<file path="src/rtl/delay_seq_pkg.sv">
// -----------------------------------------------------------------------------
// delay_seq_pkg
// Shared definitions for the init-table delay sequencer:
//   - sequencer state encoding (legacy codes kept as localparams, typed enum)
//   - default entry field widths and packed entry width
//   - delay generator tick period (used by benches and timeout logic)
//   - idx_width(): table index width for a given table depth
// No ports.
// -----------------------------------------------------------------------------
package delay_seq_pkg;

    localparam int unsigned DEF_CMD_W   = 16;
    localparam int unsigned DEF_DLY_W   = 4;
    localparam int unsigned ENTRY_W     = DEF_DLY_W + DEF_CMD_W;

    // One delay_done tick per 200001 enabled cycles (2 ms at 100 MHz).
    localparam int unsigned DELAY_TICK_CYCLES = 200001;

    // Legacy state codes, kept so existing waveform decoders still match.
    localparam logic [2:0] S_IDLE     = 3'd0;
    localparam logic [2:0] S_FETCH    = 3'd1;
    localparam logic [2:0] S_SEND     = 3'd2;
    localparam logic [2:0] S_WAIT_DLY = 3'd3;
    localparam logic [2:0] S_DONE     = 3'd4;

    typedef enum logic [2:0] {
        ST_IDLE     = S_IDLE,
        ST_FETCH    = S_FETCH,
        ST_SEND     = S_SEND,
        ST_WAIT_DLY = S_WAIT_DLY,
        ST_DONE     = S_DONE
    } state_t;

    // Index width for a table of n entries; a 1-entry table still gets 1 bit.
    function automatic int unsigned idx_width(input int unsigned n);
        return (n > 1) ? $clog2(n) : 1;
    endfunction

endpackage

</file>
<file path="src/rtl/init_rom.sv">
// -----------------------------------------------------------------------------
// init_rom
// Combinational init table for the delay sequencer. Each entry is
// {dly, cmd}: cmd is the word handed to the peripheral writer, dly the number
// of delay ticks to wait after it is accepted. Swap this file to retarget the
// sequencer at a different peripheral.
// Ports:
//   idx  in  IDX_W  table index
//   cmd  out CMD_W  command word of entry idx
//   dly  out DLY_W  delay-tick count of entry idx
// -----------------------------------------------------------------------------
module init_rom
    import delay_seq_pkg::*;
#(
    parameter  int unsigned NUM_CMDS = 16,
    parameter  int unsigned CMD_W    = 16,
    parameter  int unsigned DLY_W    = 4,
    localparam int unsigned IDX_W    = idx_width(NUM_CMDS)
) (
    input  logic [IDX_W-1:0] idx,
    output logic [CMD_W-1:0] cmd,
    output logic [DLY_W-1:0] dly
);

    logic [7:0]  addr;
    logic [19:0] raw;   // stored as {dly[3:0], cmd[15:0]}, resized on output

    always_comb begin
        addr = 8'(idx);
        raw  = '0;
        case (addr)
            8'd0:    raw = {4'd0,  16'hA001};   // sensor soft reset
            8'd1:    raw = {4'd2,  16'hB002};   // PLL config, needs lock time
            8'd2:    raw = {4'd0,  16'hC003};   // clock divider
            8'd3:    raw = {4'd15, 16'hD004};   // sensor power-up, long settle
            8'd4:    raw = {4'd1,  16'h3012};
            8'd5:    raw = {4'd0,  16'h3103};
            8'd6:    raw = {4'd3,  16'h3008};
            8'd7:    raw = {4'd0,  16'h3A00};
            8'd8:    raw = {4'd1,  16'h1280};   // display reset
            8'd9:    raw = {4'd0,  16'h1100};   // sleep out
            8'd10:   raw = {4'd0,  16'h0C00};
            8'd11:   raw = {4'd4,  16'h2900};   // display on
            8'd12:   raw = {4'd0,  16'h2C00};
            8'd13:   raw = {4'd2,  16'h3600};
            8'd14:   raw = {4'd0,  16'h3A55};
            8'd15:   raw = {4'd1,  16'h2980};
            default: raw = '0;
        endcase
        cmd = CMD_W'(raw[15:0]);
        dly = DLY_W'(raw[19:16]);
    end

endmodule

</file>
<file path="src/rtl/delay_sequencer.sv">
// -----------------------------------------------------------------------------
// delay_sequencer
// Walks the init table in init_rom, handing each command to a downstream
// writer over valid/ready and, between commands, holding en_delay high until
// the entry's programmed number of delay_done ticks has been counted.
// Ports:
//   clock       in   1      system clock (100 MHz)
//   reset_n     in   1      asynchronous active-low reset
//   start       in   1      run request, honoured in IDLE and DONE
//   cmd_valid   out  1      command word presented
//   cmd_data    out  CMD_W  command word
//   cmd_ready   in   1      downstream accepts
//   en_delay    out  1      enable to the delay generator
//   delay_done  in   1      single-cycle tick from the delay generator
//   busy        out  1      high in every state except IDLE and DONE
//   done        out  1      table completed; cleared by the next start
// All outputs are registered.
// -----------------------------------------------------------------------------
module delay_sequencer
    import delay_seq_pkg::*;
#(
    parameter  int unsigned NUM_CMDS = 16,
    parameter  int unsigned CMD_W    = 16,
    parameter  int unsigned DLY_W    = 4,
    localparam int unsigned IDX_W    = idx_width(NUM_CMDS)
) (
    input  logic             clock,
    input  logic             reset_n,
    input  logic             start,
    output logic             cmd_valid,
    output logic [CMD_W-1:0] cmd_data,
    input  logic             cmd_ready,
    output logic             en_delay,
    input  logic             delay_done,
    output logic             busy,
    output logic             done
);

    localparam logic [IDX_W-1:0] LAST_IDX = IDX_W'(NUM_CMDS - 1);
    localparam logic [DLY_W-1:0] DLY_ONE  = DLY_W'(1);

    state_t           state;
    logic [IDX_W-1:0] idx;
    logic [DLY_W-1:0] dly_cnt;
    logic [CMD_W-1:0] rom_cmd;
    logic [DLY_W-1:0] rom_dly;
    logic             entry_finished;

    init_rom #(
        .NUM_CMDS (NUM_CMDS),
        .CMD_W    (CMD_W),
        .DLY_W    (DLY_W)
    ) u_rom (
        .idx (idx),
        .cmd (rom_cmd),
        .dly (rom_dly)
    );

    // Current entry is complete: accepted with no delay, or its last tick seen.
    always_comb begin
        entry_finished = 1'b0;
        if (state == ST_SEND && cmd_valid && cmd_ready && dly_cnt == '0)
            entry_finished = 1'b1;
        if (state == ST_WAIT_DLY && delay_done && dly_cnt == DLY_ONE)
            entry_finished = 1'b1;
    end

    always_ff @(posedge clock or negedge reset_n) begin
        if (!reset_n) begin
            state     <= ST_IDLE;
            idx       <= '0;
            dly_cnt   <= '0;
            cmd_valid <= 1'b0;
            cmd_data  <= '0;
            en_delay  <= 1'b0;
            busy      <= 1'b0;
            done      <= 1'b0;
        end else begin
            case (state)
                ST_IDLE, ST_DONE: begin
                    if (start) begin
                        state <= ST_FETCH;
                        idx   <= '0;
                        done  <= 1'b0;
                        busy  <= 1'b1;
                    end
                end
                ST_FETCH: begin
                    cmd_data  <= rom_cmd;
                    dly_cnt   <= rom_dly;
                    cmd_valid <= 1'b1;
                    state     <= ST_SEND;
                end
                ST_SEND: begin
                    if (cmd_ready) begin
                        cmd_valid <= 1'b0;
                        if (dly_cnt != '0) begin
                            state    <= ST_WAIT_DLY;
                            en_delay <= 1'b1;
                        end
                    end
                end
                ST_WAIT_DLY: begin
                    if (delay_done) begin
                        dly_cnt <= dly_cnt - DLY_ONE;
                        if (dly_cnt == DLY_ONE)
                            en_delay <= 1'b0;
                    end
                end
                default: state <= ST_IDLE;
            endcase

            // Shared exit for SEND and WAIT_DLY; overrides the state set above.
            if (entry_finished) begin
                if (idx == LAST_IDX) begin
                    state <= ST_DONE;
                    done  <= 1'b1;
                    busy  <= 1'b0;
                end else begin
                    idx   <= idx + 1'b1;
                    state <= ST_FETCH;
                end
            end
        end
    end

endmodule

</file>
<file path="config.mk">
export PLATFORM = asap7
export DESIGN_NAME = delay_sequencer
export DESIGN_NICKNAME = d
export VERILOG_FILES = /design/src/rtl/delay_seq_pkg.sv /design/src/rtl/init_rom.sv /design/src/rtl/delay_sequencer.sv
export SDC_FILE = /design/constraint.sdc
export NUM_CORES = 1
export LEC_CHECK = 0
export BUFFER_PORTS_ARGS = -buffer_cell BUFx2_ASAP7_75t_R
export CAP_MARGIN = 20
export CORE_MARGIN = 1
export CORE_UTILIZATION = 60
export CORNER = BC
export CTS_BUF_LIST = BUFx4_ASAP7_75t_R
export DETAILED_ROUTE_END_ITERATION = 10
export GPL_TIMING_DRIVEN = 0
export PLACE_DENSITY = 0.95
export SLEW_MARGIN = 20
export SYNTH_ARGS = -nofsm -noshare
export SYNTH_HDL_FRONTEND = slang
export SYNTH_SLANG_ARGS = --single-unit
</file>
<file path="constraint.sdc">
# times in ps, capacitances in fF
create_clock -name clock -period 220 [get_ports clock]
set_input_delay 33 -clock clock [delete_from_list [all_inputs] [get_ports clock]]
set_output_delay 33 -clock clock [all_outputs]
set_load 10 [all_outputs]
</file>
==> run_results.csv, run 1 <==
group,metric,value,unit
die,ios,25,
clock_tree,cts_tree,"done",
layout,utilization,73.85,%
sta,setup-tns-final,0,ps
worst_setup_path,r2r-end,"busy$_DFF_PN0_",
worst_setup_path,cp.required,248,ps
die,die_w,8.673,um
sta,slew_headroom,69.74,%
synth,syn_area_per_cell,0.1343,um2
worst_setup_path,r2r_cells,6,
worst_setup_path,crit_fanout,10,
drt,ant_nets,0,
drt,drt_first_pass_iters,4,
drt,post_drt_wl_per_cell,1.490,um
synth,synth_seq_cells,30,
worst_setup_path,path_delay_family,"flip-flops",
clock_tree,cts_root_buf,"BUFx4",
global_routing,track_usage,7.836,%
worst_setup_path,arrival,235,ps
global_routing,grt_max_degree,31,
drt,drc,0,
power_and_ir_drop,peakVddDrop,8.798,mV
placement,place_ws,15.54,ps
status,status,"finished clean",
drt,wl_m4,44,um
placement,io_buffers,23,
drt,routed_wl,456,um
clock_tree,cts_sinks,30,
sta,rsz0062_at_grt,"false",
synth,synth.area.top_cells,"DFFASRHQNx1, AO21x1, INVx1",
synth,netlist_instances,199,
worst_setup_path,path_depth,6,
die,rows,24,
worst_setup_path,path_cells,"INVx1 > AND3x1 > AO32x2 > BUFx6f > NAND2x1 > OA21x2",
synth,synth_top_area_share,42.55,%
die,coreArea,43.04,um2
drt,num_vias,1956,
worst_setup_path,rrSetupSlack,13,ps
synth,synth_seq_area_share,42.55,%
layout,drive_gt1_share,30.23,%
layout,area_growth,18.93,%
sta,setup_violations,0,
worst_setup_path,crit_type,"reg -> reg",
worst_setup_path,crit_path_start,"state[0]$_DFFE_PN0P_",
drt,drtIter0Drc,68,
worst_setup_path,path_buf_inv,2,
clock_tree,cts_resized,0,
layout,final_common_cell,"BUFx2",
placement,hpwl,337.8,um
clock_tree,htree_levels,2,
synth,yosys_warnings,1,
synth,synth_top_area_cell,"DFFASRHQNx1",
global_routing,grt_pass1_wl,763,um
sta,finalMaxSlewViolations,0,
clock_tree,clkLatencyLatePin,40,ps
worst_setup_path,cp_slowest_stage_delay,58,ps
clock_tree,cts_inserted_buffers,5,
worst_setup_path,endpoint_kind,"register",
die,die_area,75.22,um2
drt,wl_m2,170,um
job,drv_cap,0,
worst_setup_path,crit_end,"busy$_DFF_PN0_",
global_routing,overflow,0,
global_routing,grt_pass1_vias,1673,
sta,skew,1.925,ps
worst_hold_path,hold_class,"in -> async",
clock_tree,cts_setup_buffers,0,
sta,worst-slew-pin-transition,96.82,ps
sta,timing.fmax,4826,MHz
synth,synth_area,26.73,um2
sta,layout_setup_ws,12.79,ps
drt,wl_m3,227,um
worst_setup_path,crit_path_start_kind,"register",
layout,diodes,0,
power_and_ir_drop,leakage,0.01535,uW
layout,nets,263,
sta,finalHoldViolCount,0,
power_and_ir_drop,p_per_area,47840,nW/um2
die,die_y,8.673,um
clock_tree,path_clk_slew,14,ps
worst_setup_path,reg2reg_from,"state[0]$_DFFE_PN0P_",
synth,ys_types,33,
drt,vias_per_cell,6.392,
sta,holdWs,8.342,ps
layout,final_cell_mix,"BUFx2, DFFASRHQNx1, TIEHIx1, INVx1, AO21x1",
placement,gp_congestion,0.4908,
die,start_util,62.09,%
clock_tree,cts.path.max_buffers,2,
worst_setup_path,crit_slowest_cell,"DFFASRHQNx1",
sta,period_share,94.19,%
clock_tree,cts-hold-fix-buffers,0,
sta,layout_min_cycle_time,207.2,ps
## routing by layer
metal  part of all wire [%]  track usage (%)  up-vias
M1                        -                -      759
M2                       37            18.52     1050
M3                       50            14.55      128
M4                      9.6            2.701       19
M5                      3.3            2.771        0
M6                        0                0        0
M7                        0                0        -
## worst reg2reg max path, delay by kind of cell, from the launching register on
kind	cells	stage delay, ps
AOI/OAI and AO/OA	2	54
buffers and inverters	2	37
and+or+nand+nor	2	46
DFF	1	58
## layout make-up
type / instances / area (um2)
multi-input combinational: 123 / 12.76
sequential: 30 / 11.37
fill: 221 / 11.26
timing repair buffer: 23 / 1.677
tap: 48 / 1.400
tie: 31 / 1.356
inverter: 29 / 1.283
buffer: 15 / 1.225
clock buffer: 7 / 0.7144
## logic make-up (layout without fill, tap and decap cells)
logic type             Yosys count  after routing  synth area share, %
other                            2             31               0.3273
AO/OA/AOI/OAI                   63             63                26.35
XOR/XNOR                         2              2                1.200
buffers and inverters           44             74                9.384
flip-flops                      30             30                42.55
AND/OR/NAND/NOR                 58             58                20.19
## sequential cells by signal, summed over array words and instances (netlist names)
signal	count
cmd_data	15
dly_cnt	4
state	3
busy	1
en_delay	1
done	1
cmd_valid	1
idx	4
## worst min path at each step
stage                            start                 endpoint  slack (ps)
2_1_floorplan                  reset_n           busy$_DFF_PN0_          16
3_3_place_gp   cmd_data[8]$_DFFE_PN0P_  cmd_data[8]$_DFFE_PN0P_          38
3_5_place_dp   cmd_data[8]$_DFFE_PN0P_  cmd_data[8]$_DFFE_PN0P_          38
4_1_cts                        reset_n   dly_cnt[2]$_DFFE_PN0P_           9
5_1_grt                        reset_n   dly_cnt[2]$_DFFE_PN0P_          10
6_report                       reset_n   dly_cnt[1]$_DFFE_PN0P_           8
## where the power goes
| group | switching, uW | total [uW] | internal [uW] | leakage, uW |
|---|---|---|---|---|
| Combinational | 599 | 973 | 374 | 0.0114 |
| Clock | 63.6 | 139 | 75.6 | 0.000533 |
| Sequential | 78.3 | 408 | 330 | 0.00340 |
| Total | 741 | 1520 | 780 | 0.0153 |
## through the flow
stage,area [um2],power [uW],cells
after global routing,31.78,1568,306
after CTS,31.78,1523,306
after global placement,31.07,1372,299
after detailed placement,31.07,1383,299
after floorplan,27.99,1247,228
final,31.78,1521,306
## Yosys cell counts, drive strengths merged
cell	instances
AND2	6
AND3	8
AND4	7
AND5	1
AO21	22
AO22	1
AO31	1
AO32	2
AOI21	6
AOI211	4
BUF	15
DFFASRHQN	30
INV	29
NAND2	8
NAND3	1
NOR2	8
NOR3	1
OA21	9
OA211	6
OAI21	9
OAI22	3
OR2	4
OR3	14
TIEHI	1
TIELO	1
XNOR2	2
(Power assumes the default switching activity.)
==> inputs of run 2 (changes only) <==
--- a/config.mk
+++ b/config.mk
@@ -7,13 +7,16 @@
 export LEC_CHECK = 0
 export BUFFER_PORTS_ARGS = -buffer_cell BUFx2_ASAP7_75t_R
 export CAP_MARGIN = 20
+export CELL_PAD_IN_SITES_DETAIL_PLACEMENT = 1
+export CELL_PAD_IN_SITES_GLOBAL_PLACEMENT = 2
 export CORE_MARGIN = 1
-export CORE_UTILIZATION = 60
+export CORE_UTILIZATION = 40
 export CORNER = BC
 export CTS_BUF_LIST = BUFx4_ASAP7_75t_R
 export DETAILED_ROUTE_END_ITERATION = 10
 export GPL_TIMING_DRIVEN = 0
 export PLACE_DENSITY = 0.95
+export SETUP_SLACK_MARGIN = 20.0
 export SLEW_MARGIN = 20
 export SYNTH_ARGS = -nofsm -noshare
 export SYNTH_HDL_FRONTEND = slang
==> run 2 against run 1 <==
  * Register-to-register slack improved by 13 ps
  * Critical path type unchanged
  * Clock power is 3% higher
  * Sequential power fell by 3%
  * Final cell count grew 4.9%
  * Wire length up 13%
  * Sequential share of layout area shrank 0.86 points
  * Clock skew grew 0.60 ps
  * Power rose by 2.1%
==> run_results.csv, run 2 (synthesized netlist as in run 1, its figures left out) <==
group,metric,value,unit
die,die_w,10.17,um
placement,dpl.cell_count,309,
die,start_util,42.14,%
drt,wl_m4,40,um
sta,layout_min_cycle_time,194.1,ps
layout,fillerInstances,479,
drt,ant_nets,0,
worst_setup_path,reg2reg_from,"dly_cnt[1]$_DFFE_PN0P_",
drt,drc,0,
die,rows,29,
layout,final_cells,321,
placement,io_buffers,23,
die,coreArea,63.42,um2
drt,wl_m2,210,um
drt,drt_first_pass_iters,4,
drt,num_vias,1933,
worst_setup_path,crit_slowest_cell,"DFFASRHQNx1",
layout,final_common_cell,"BUFx2",
drt,drtIter0Drc,21,
sta,holdWs,7.117,ps
die,die_y,10.17,um
sta,period_share,88.20,%
global_routing,overflow,0,
layout,final_cell_mix,"BUFx2, DFFASRHQNx1, TIEHIx1, INVx1, AO21x1",
drt,vias_per_cell,6.022,
sta,finalHoldViolCount,0,
worst_setup_path,rrSetupSlack,26,ps
die,ios,25,
clock_tree,cts-hold-fix-buffers,0,
sta,slew_headroom,69.36,%
drt,wl_m3,248,um
global_routing,grt_pass1_vias,1907,
clock_tree,path_clk_slew,14,ps
clock_tree,cts_sinks,30,
clock_tree,cts_root_buf,"BUFx4",
power_and_ir_drop,peakVddDrop,6.890,mV
layout,diodes,0,
worst_setup_path,cp_slowest_stage_delay,53,ps
worst_setup_path,crit_path_start_kind,"register",
power_and_ir_drop,p_total,1552,uW
worst_setup_path,cp.required,247,ps
sta,setup-tns-final,0,ps
power_and_ir_drop,p_per_area,47650,nW/um2
sta,setup_violations,0,
worst_setup_path,crit_type,"reg -> reg",
layout,area_growth,21.88,%
job,drv_cap,0,
layout,top_register,"cmd_data",
clock_tree,htree_levels,2,
placement,gp_congestion,0.5231,
drt,routed_wl,513,um
sta,rsz0062_at_grt,"false",
sta,skew,2.520,ps
worst_setup_path,r2r-end,"idx[1]$_DFF_PN0_",
layout,nets,268,
worst_setup_path,r2r_cells,6,
status,status,"finished clean",
placement,hpwl,381.8,um
sta,worst-slew-pin-transition,98.06,ps
layout,reg.largest.list,"cmd_data (15), dly_cnt (4), idx (4)",
worst_setup_path,arrival,221,ps
worst_setup_path,endpoint_kind,"register",
drt,post_drt_wl_per_cell,1.598,um
global_routing,track_usage,6.495,%
sta,timing.fmax,5153,MHz
clock_tree,cts_tree,"done",
global_routing,grt_max_degree,31,
clock_tree,clkLatencyLatePin,40,ps
layout,largest_register_ffs,15,
clock_tree,cts.path.max_buffers,2,
power_and_ir_drop,leakage,0.01578,uW
layout,drive_gt1_share,31.94,%
die,die_area,103.5,um2
global_routing,grt_pass1_wl,847,um
worst_setup_path,crit_fanout,10,
clock_tree,cts_inserted_buffers,5,
sta,finalMaxSlewViolations,0,
worst_hold_path,hold_class,"in -> async",
worst_setup_path,path_cells,"AND4x2 > AND2x2 > AO32x2 > BUFx6f > AND3x1 > OR3x2",
-- run 2: worst max path at each step --
stage          cells past startpoint               end  slack, ps                   start
6_report                           6  idx[1]$_DFF_PN0_         26  dly_cnt[1]$_DFFE_PN0P_
5_1_grt                            6  idx[1]$_DFF_PN0_         22  dly_cnt[1]$_DFFE_PN0P_
4_1_cts                            6    busy$_DFF_PN0_         23  dly_cnt[1]$_DFFE_PN0P_
3_5_place_dp                       6    busy$_DFF_PN0_         14    state[0]$_DFFE_PN0P_
3_3_place_gp                       6    busy$_DFF_PN0_         15    state[1]$_DFFE_PN0P_
2_1_floorplan                      6    busy$_DFF_PN0_         28    state[0]$_DFFE_PN0P_
-- run 2: area by class of cell --
type / instances / area, um2 / area share (%)
multi-input combinational: 123 / 12.82 / 39.35
sequential: 30 / 11.37 / 34.91
buffer: 15 / 1.225 / 3.760
inverter: 29 / 1.283 / 3.939
timing repair buffer: 28 / 2.114 / 6.491
tie: 31 / 1.356 / 4.163
tap: 58 / 1.691 / 5.192
clock buffer: 7 / 0.7144 / 2.193
-- run 2: through the flow --
| step | setup slack (ps) | util, % | area, um2 |
|---|---|---|---|
| 2_1_floorplan | 28.13 | - | 27.99 |
| 3_3_place_gp | 14.65 | 49.45 | 31.36 |
| 3_5_place_dp | 13.59 | 49.45 | 31.36 |
| 4_1_cts | 22.59 | 51.13 | 32.43 |
| 5_1_grt | 21.93 | 51.36 | 32.57 |
| 6_report | 25.95 | 51.36 | 32.57 |
-- run 2: worst max-delay path: cells and delay by family (launching register included) --
kind                   cells  cell delay (ps)
AO/OA/AOI/OAI              1               24
AND/OR/NAND/NOR            4               83
buffers and inverters      1               18
flip-flops                 1               53
-- run 2: what timing repair did --
action,4_1_cts,5_1_grt
cloned,0,0
setup buffers,4,1
gates resized for setup,0,1
endpoints found under the setup margin,3,3
-- run 2: layer usage --
layer	vias up	share of wire [%]	track usage (%)
M4	19	7.8	1.813
M2	1063	41	14.76
M1	769	-	-
M6	0	0	0
M3	82	48	12.97
M5	0	2.7	2.141
M7	-	0	0
-- run 2: power by group --
group          internal, uW  total (uW)  switching, uW  leakage (uW)
clock                  75.7         143           66.9      0.000533
combinational           393        1010            620        0.0118
sequential              330         396           66.0       0.00340
total                   799        1550            753        0.0158
==> inputs of run 3 (changes only) <==
--- a/config.mk
+++ b/config.mk
@@ -5,6 +5,7 @@
 export SDC_FILE = /design/constraint.sdc
 export NUM_CORES = 1
 export LEC_CHECK = 0
+export ABC_AREA = 1
 export BUFFER_PORTS_ARGS = -buffer_cell BUFx2_ASAP7_75t_R
 export CAP_MARGIN = 20
 export CELL_PAD_IN_SITES_DETAIL_PLACEMENT = 1
@@ -15,7 +16,7 @@
 export CTS_BUF_LIST = BUFx4_ASAP7_75t_R
 export DETAILED_ROUTE_END_ITERATION = 10
 export GPL_TIMING_DRIVEN = 0
-export PLACE_DENSITY = 0.95
+export PLACE_DENSITY = 0.94
 export SETUP_SLACK_MARGIN = 20.0
 export SLEW_MARGIN = 20
 export SYNTH_ARGS = -nofsm -noshare
==> run 3 against run 2 <==
  * Clock skew decreased by 0.30 ps
  * Synthesized cell count is 5.0% higher
  * Synthesized area rose by 7.4%
  * Critical path depth grew 1
  * Final cell count increased by 3.1%
  * Maximum frequency increased by 1.1%
  * Highest routed layer unchanged
==> run_results.csv, run 3 <==
group,metric,value,unit
status,status,"finished clean",
worst_setup_path,crit_type,"reg -> reg",
synth,synth.area.top_cells,"DFFASRHQNx1, AO21x1, INVx1",
clock_tree,cts_sinks,30,
layout,reg.largest.list,"cmd_data (15), dly_cnt (4), idx (4)",
sta,setup_violations,0,
synth,synth_seq_cells,30,
die,die_area,109.6,um2
worst_setup_path,crit_fanout,9,
synth,synth-async-reset-ratio,100.0,%
power_and_ir_drop,p_sw_share,51.17,%
synth,synth_area,28.71,um2
global_routing,track_usage,6.270,%
worst_hold_path,hold_class,"in -> async",
global_routing,grt_pass1_wl,889,um
die,die_w,10.47,um
sta,finalMaxSlewViolations,0,
global_routing,grt_use_m2,13.89,%
synth,yosys_warnings,1,
drt,drt_first_pass_iters,2,
synth,synth_top_area_share,39.61,%
power_and_ir_drop,peakVddDrop,6.350,mV
layout,utilization,48.47,%
clock_tree,cts_tree,"done",
global_routing,grt_pass1_vias,1915,
layout,fillerInstances,478,
synth,netlist_instances,209,
drt,drc,0,
job,drv_cap,0,
drt,wl_m3,268,um
clock_tree,cts-hold-fix-buffers,0,
layout,largest_register_ffs,15,
drt,drtIter0Drc,56,
clock_tree,cts.path.max_buffers,2,
sta,worst-slew-pin-transition,98.53,ps
drt,num_vias,1935,
sta,layout_min_cycle_time,192.0,ps
placement,hpwl,419.1,um
layout,seqCellArea,11.37,um2
global_routing,grt_max_degree,31,
sta,period_share,87.26,%
sta,setup-tns-final,0,ps
clock_tree,clkLatencyLatePin,40,ps
sta,slew_headroom,69.21,%
placement,gp_congestion,0.5301,
power_and_ir_drop,leakage,0.01676,uW
synth,synth.most_common_cell,"INVx1",
power_and_ir_drop,power_frac_clock,9.1,%
layout,nets,274,
clock_tree,cts_resized,0,
clock_tree,cts_root_buf,"BUFx4",
clock_tree,htree_levels,2,
power_and_ir_drop,p_total,1406,uW
layout,drive_gt1_share,29.37,%
drt,wl_m2,213,um
sta,finalHoldViolCount,0,
synth,synth_seq_area_share,39.61,%
global_routing,grtUsagem3,12.74,%
synth,ys_types,34,
drt,wl_m4,34,um
die,die_y,10.47,um
global_routing,grt_use_m4,1.947,%
die,ios,25,
layout,final_common_cell,"INVx1",
layout,multi_input_area,14.33,um2
layout,top_register,"cmd_data",
die,coreArea,70.51,um2
sta,skew,2.225,ps
sta,layout_setup_ws,28.04,ps
drt,routed_wl,534,um
worst_setup_path,cp.required,247,ps
drt,ant_nets,0,
die,rows,31,
placement,io_buffers,23,
clock_tree,cts_inserted_buffers,5,
placement,dpl.cell_count,323,
synth,ys.flop_type,"DFFASRHQNx1",
power_and_ir_drop,power_switching,719.3,uW
drt,vias_per_cell,5.846,
worst_setup_path,endpoint_kind,"register",
sta,timing.fmax,5209,MHz
drt,post_drt_wl_per_cell,1.613,um
clock_tree,path_clk_slew,14,ps
layout,final_cells,331,
power_and_ir_drop,intPower,686.4,uW
power_and_ir_drop,combPwrFrac,65.3,%
worst_setup_path,arrival,219,ps
worst_setup_path,crit_path_start_kind,"register",
power_and_ir_drop,p_per_area,41130,nW/um2
worst_setup_path,rrSetupSlack,28,ps
power_and_ir_drop,power_frac_seq,25.6,%
die,start_util,40.72,%
synth,syn_area_per_cell,0.1374,um2
layout,final_cell_mix,"INVx1, DFFASRHQNx1, TIEHIx1, BUFx2, AO21x1",
layout,diodes,0,
synth,synth.top_cells.by_count,"INVx1, DFFASRHQNx1, AO21x1",
layout,area_growth,19.05,%
placement,place_ws,27.59,ps
sta,rsz0062_at_grt,"false",
global_routing,grt-busiest-layer,"M2",
synth,synth_top_area_cell,"DFFASRHQNx1",
global_routing,overflow,0,
[run 3: changes by cell type after synthesis, moves of 4 or more]
cell,previous run,this run
AND4x1,5,0
AOI211x1,4,0
AOI22x1,0,7
BUFx2,11,2
INVx1,28,34
NAND2x1,8,15
NAND2x2,0,4
NOR2x1,8,12
NOR2x2,0,6
OA211x2,6,1
OR2x2,4,0
OR3x1,13,0
[run 3: power groups by stage]
stage               sequential [uW]  combinational (uW)  clock (uW)
floorplan                       362                 795           0
global placement                368                 903           0
detailed placement              370                 912           0
CTS                             365                 913         132
global route                    365                 955         138
finish                          360                 917         128
[run 3: kinds of logic (layout without fill, tap and decap cells)]
family	Yosys count	count (layout)	synth area share [%]
buf+inv	50	81	10.16
flops	30	30	39.61
other cells	2	31	0.3047
simple gates	60	60	23.36
xor+xnor	3	3	1.676
compound gates	64	64	24.89
[run 3: final timing paths]
path / from / to / depth (start not counted)
setup / recovery: state[2]$_DFFE_PN0P_ / idx[0]$_DFF_PN0_ / 7
setup reg to reg: state[2]$_DFFE_PN0P_ / idx[0]$_DFF_PN0_ / 7
max in group asynchronous: reset_n / cmd_data[14]$_DFFE_PN0P_ / 1
hold / removal: reset_n / dly_cnt[2]$_DFFE_PN0P_ / 1
hold reg to reg: done$_DFF_PN0_ / done$_DFF_PN0_ / 1
min in group clock: start / state[1]$_DFFE_PN0P_ / 5
[run 3: layout make-up]
type,instances,share of cell area [%]
multi-input combinational,127,41.94
clock inverter,2,0.3413
sequential,30,33.28
inverter,40,5.461
buffer,10,3.072
timing repair buffer,24,5.162
tap,62,5.290
tie,31,3.968
clock buffer,5,1.493
[run 3: worst max-delay path, stage by stage (launching register included)]
cell	delay (ps)
DFFASRHQNx1	57
INVx3	17
NOR2x2	14
NAND2x2	23
NOR3x2	17
NOR2x2	21
NAND2x2	13
AOI22x1	13
[run 3: timing repair]
| item | 4_1_cts | 5_1_grt |
|---|---|---|
| setup endpoints to repair | 0 | 1 |
| hold endpoints to repair | 0 | 0 |
| setup buffers | 0 | 1 |
[run 3: routing by layer]
metal  share of wire, %  vias to the layer above
M1                    -                      766
M2                   40                     1066
M3                   50                       83
M4                  6.4                       20
M5                  3.4                        0
M6                    0                        0
M7                    0                        -
[run 3: through the flow]
step                      cell area, um2  hold WS, ps
after floorplan                    29.98        16.10
after global placement             33.46        38.32
after detailed placement           33.46        38.72
after CTS                          34.09        8.925
after global routing               34.18        10.36
final                              34.18        8.219
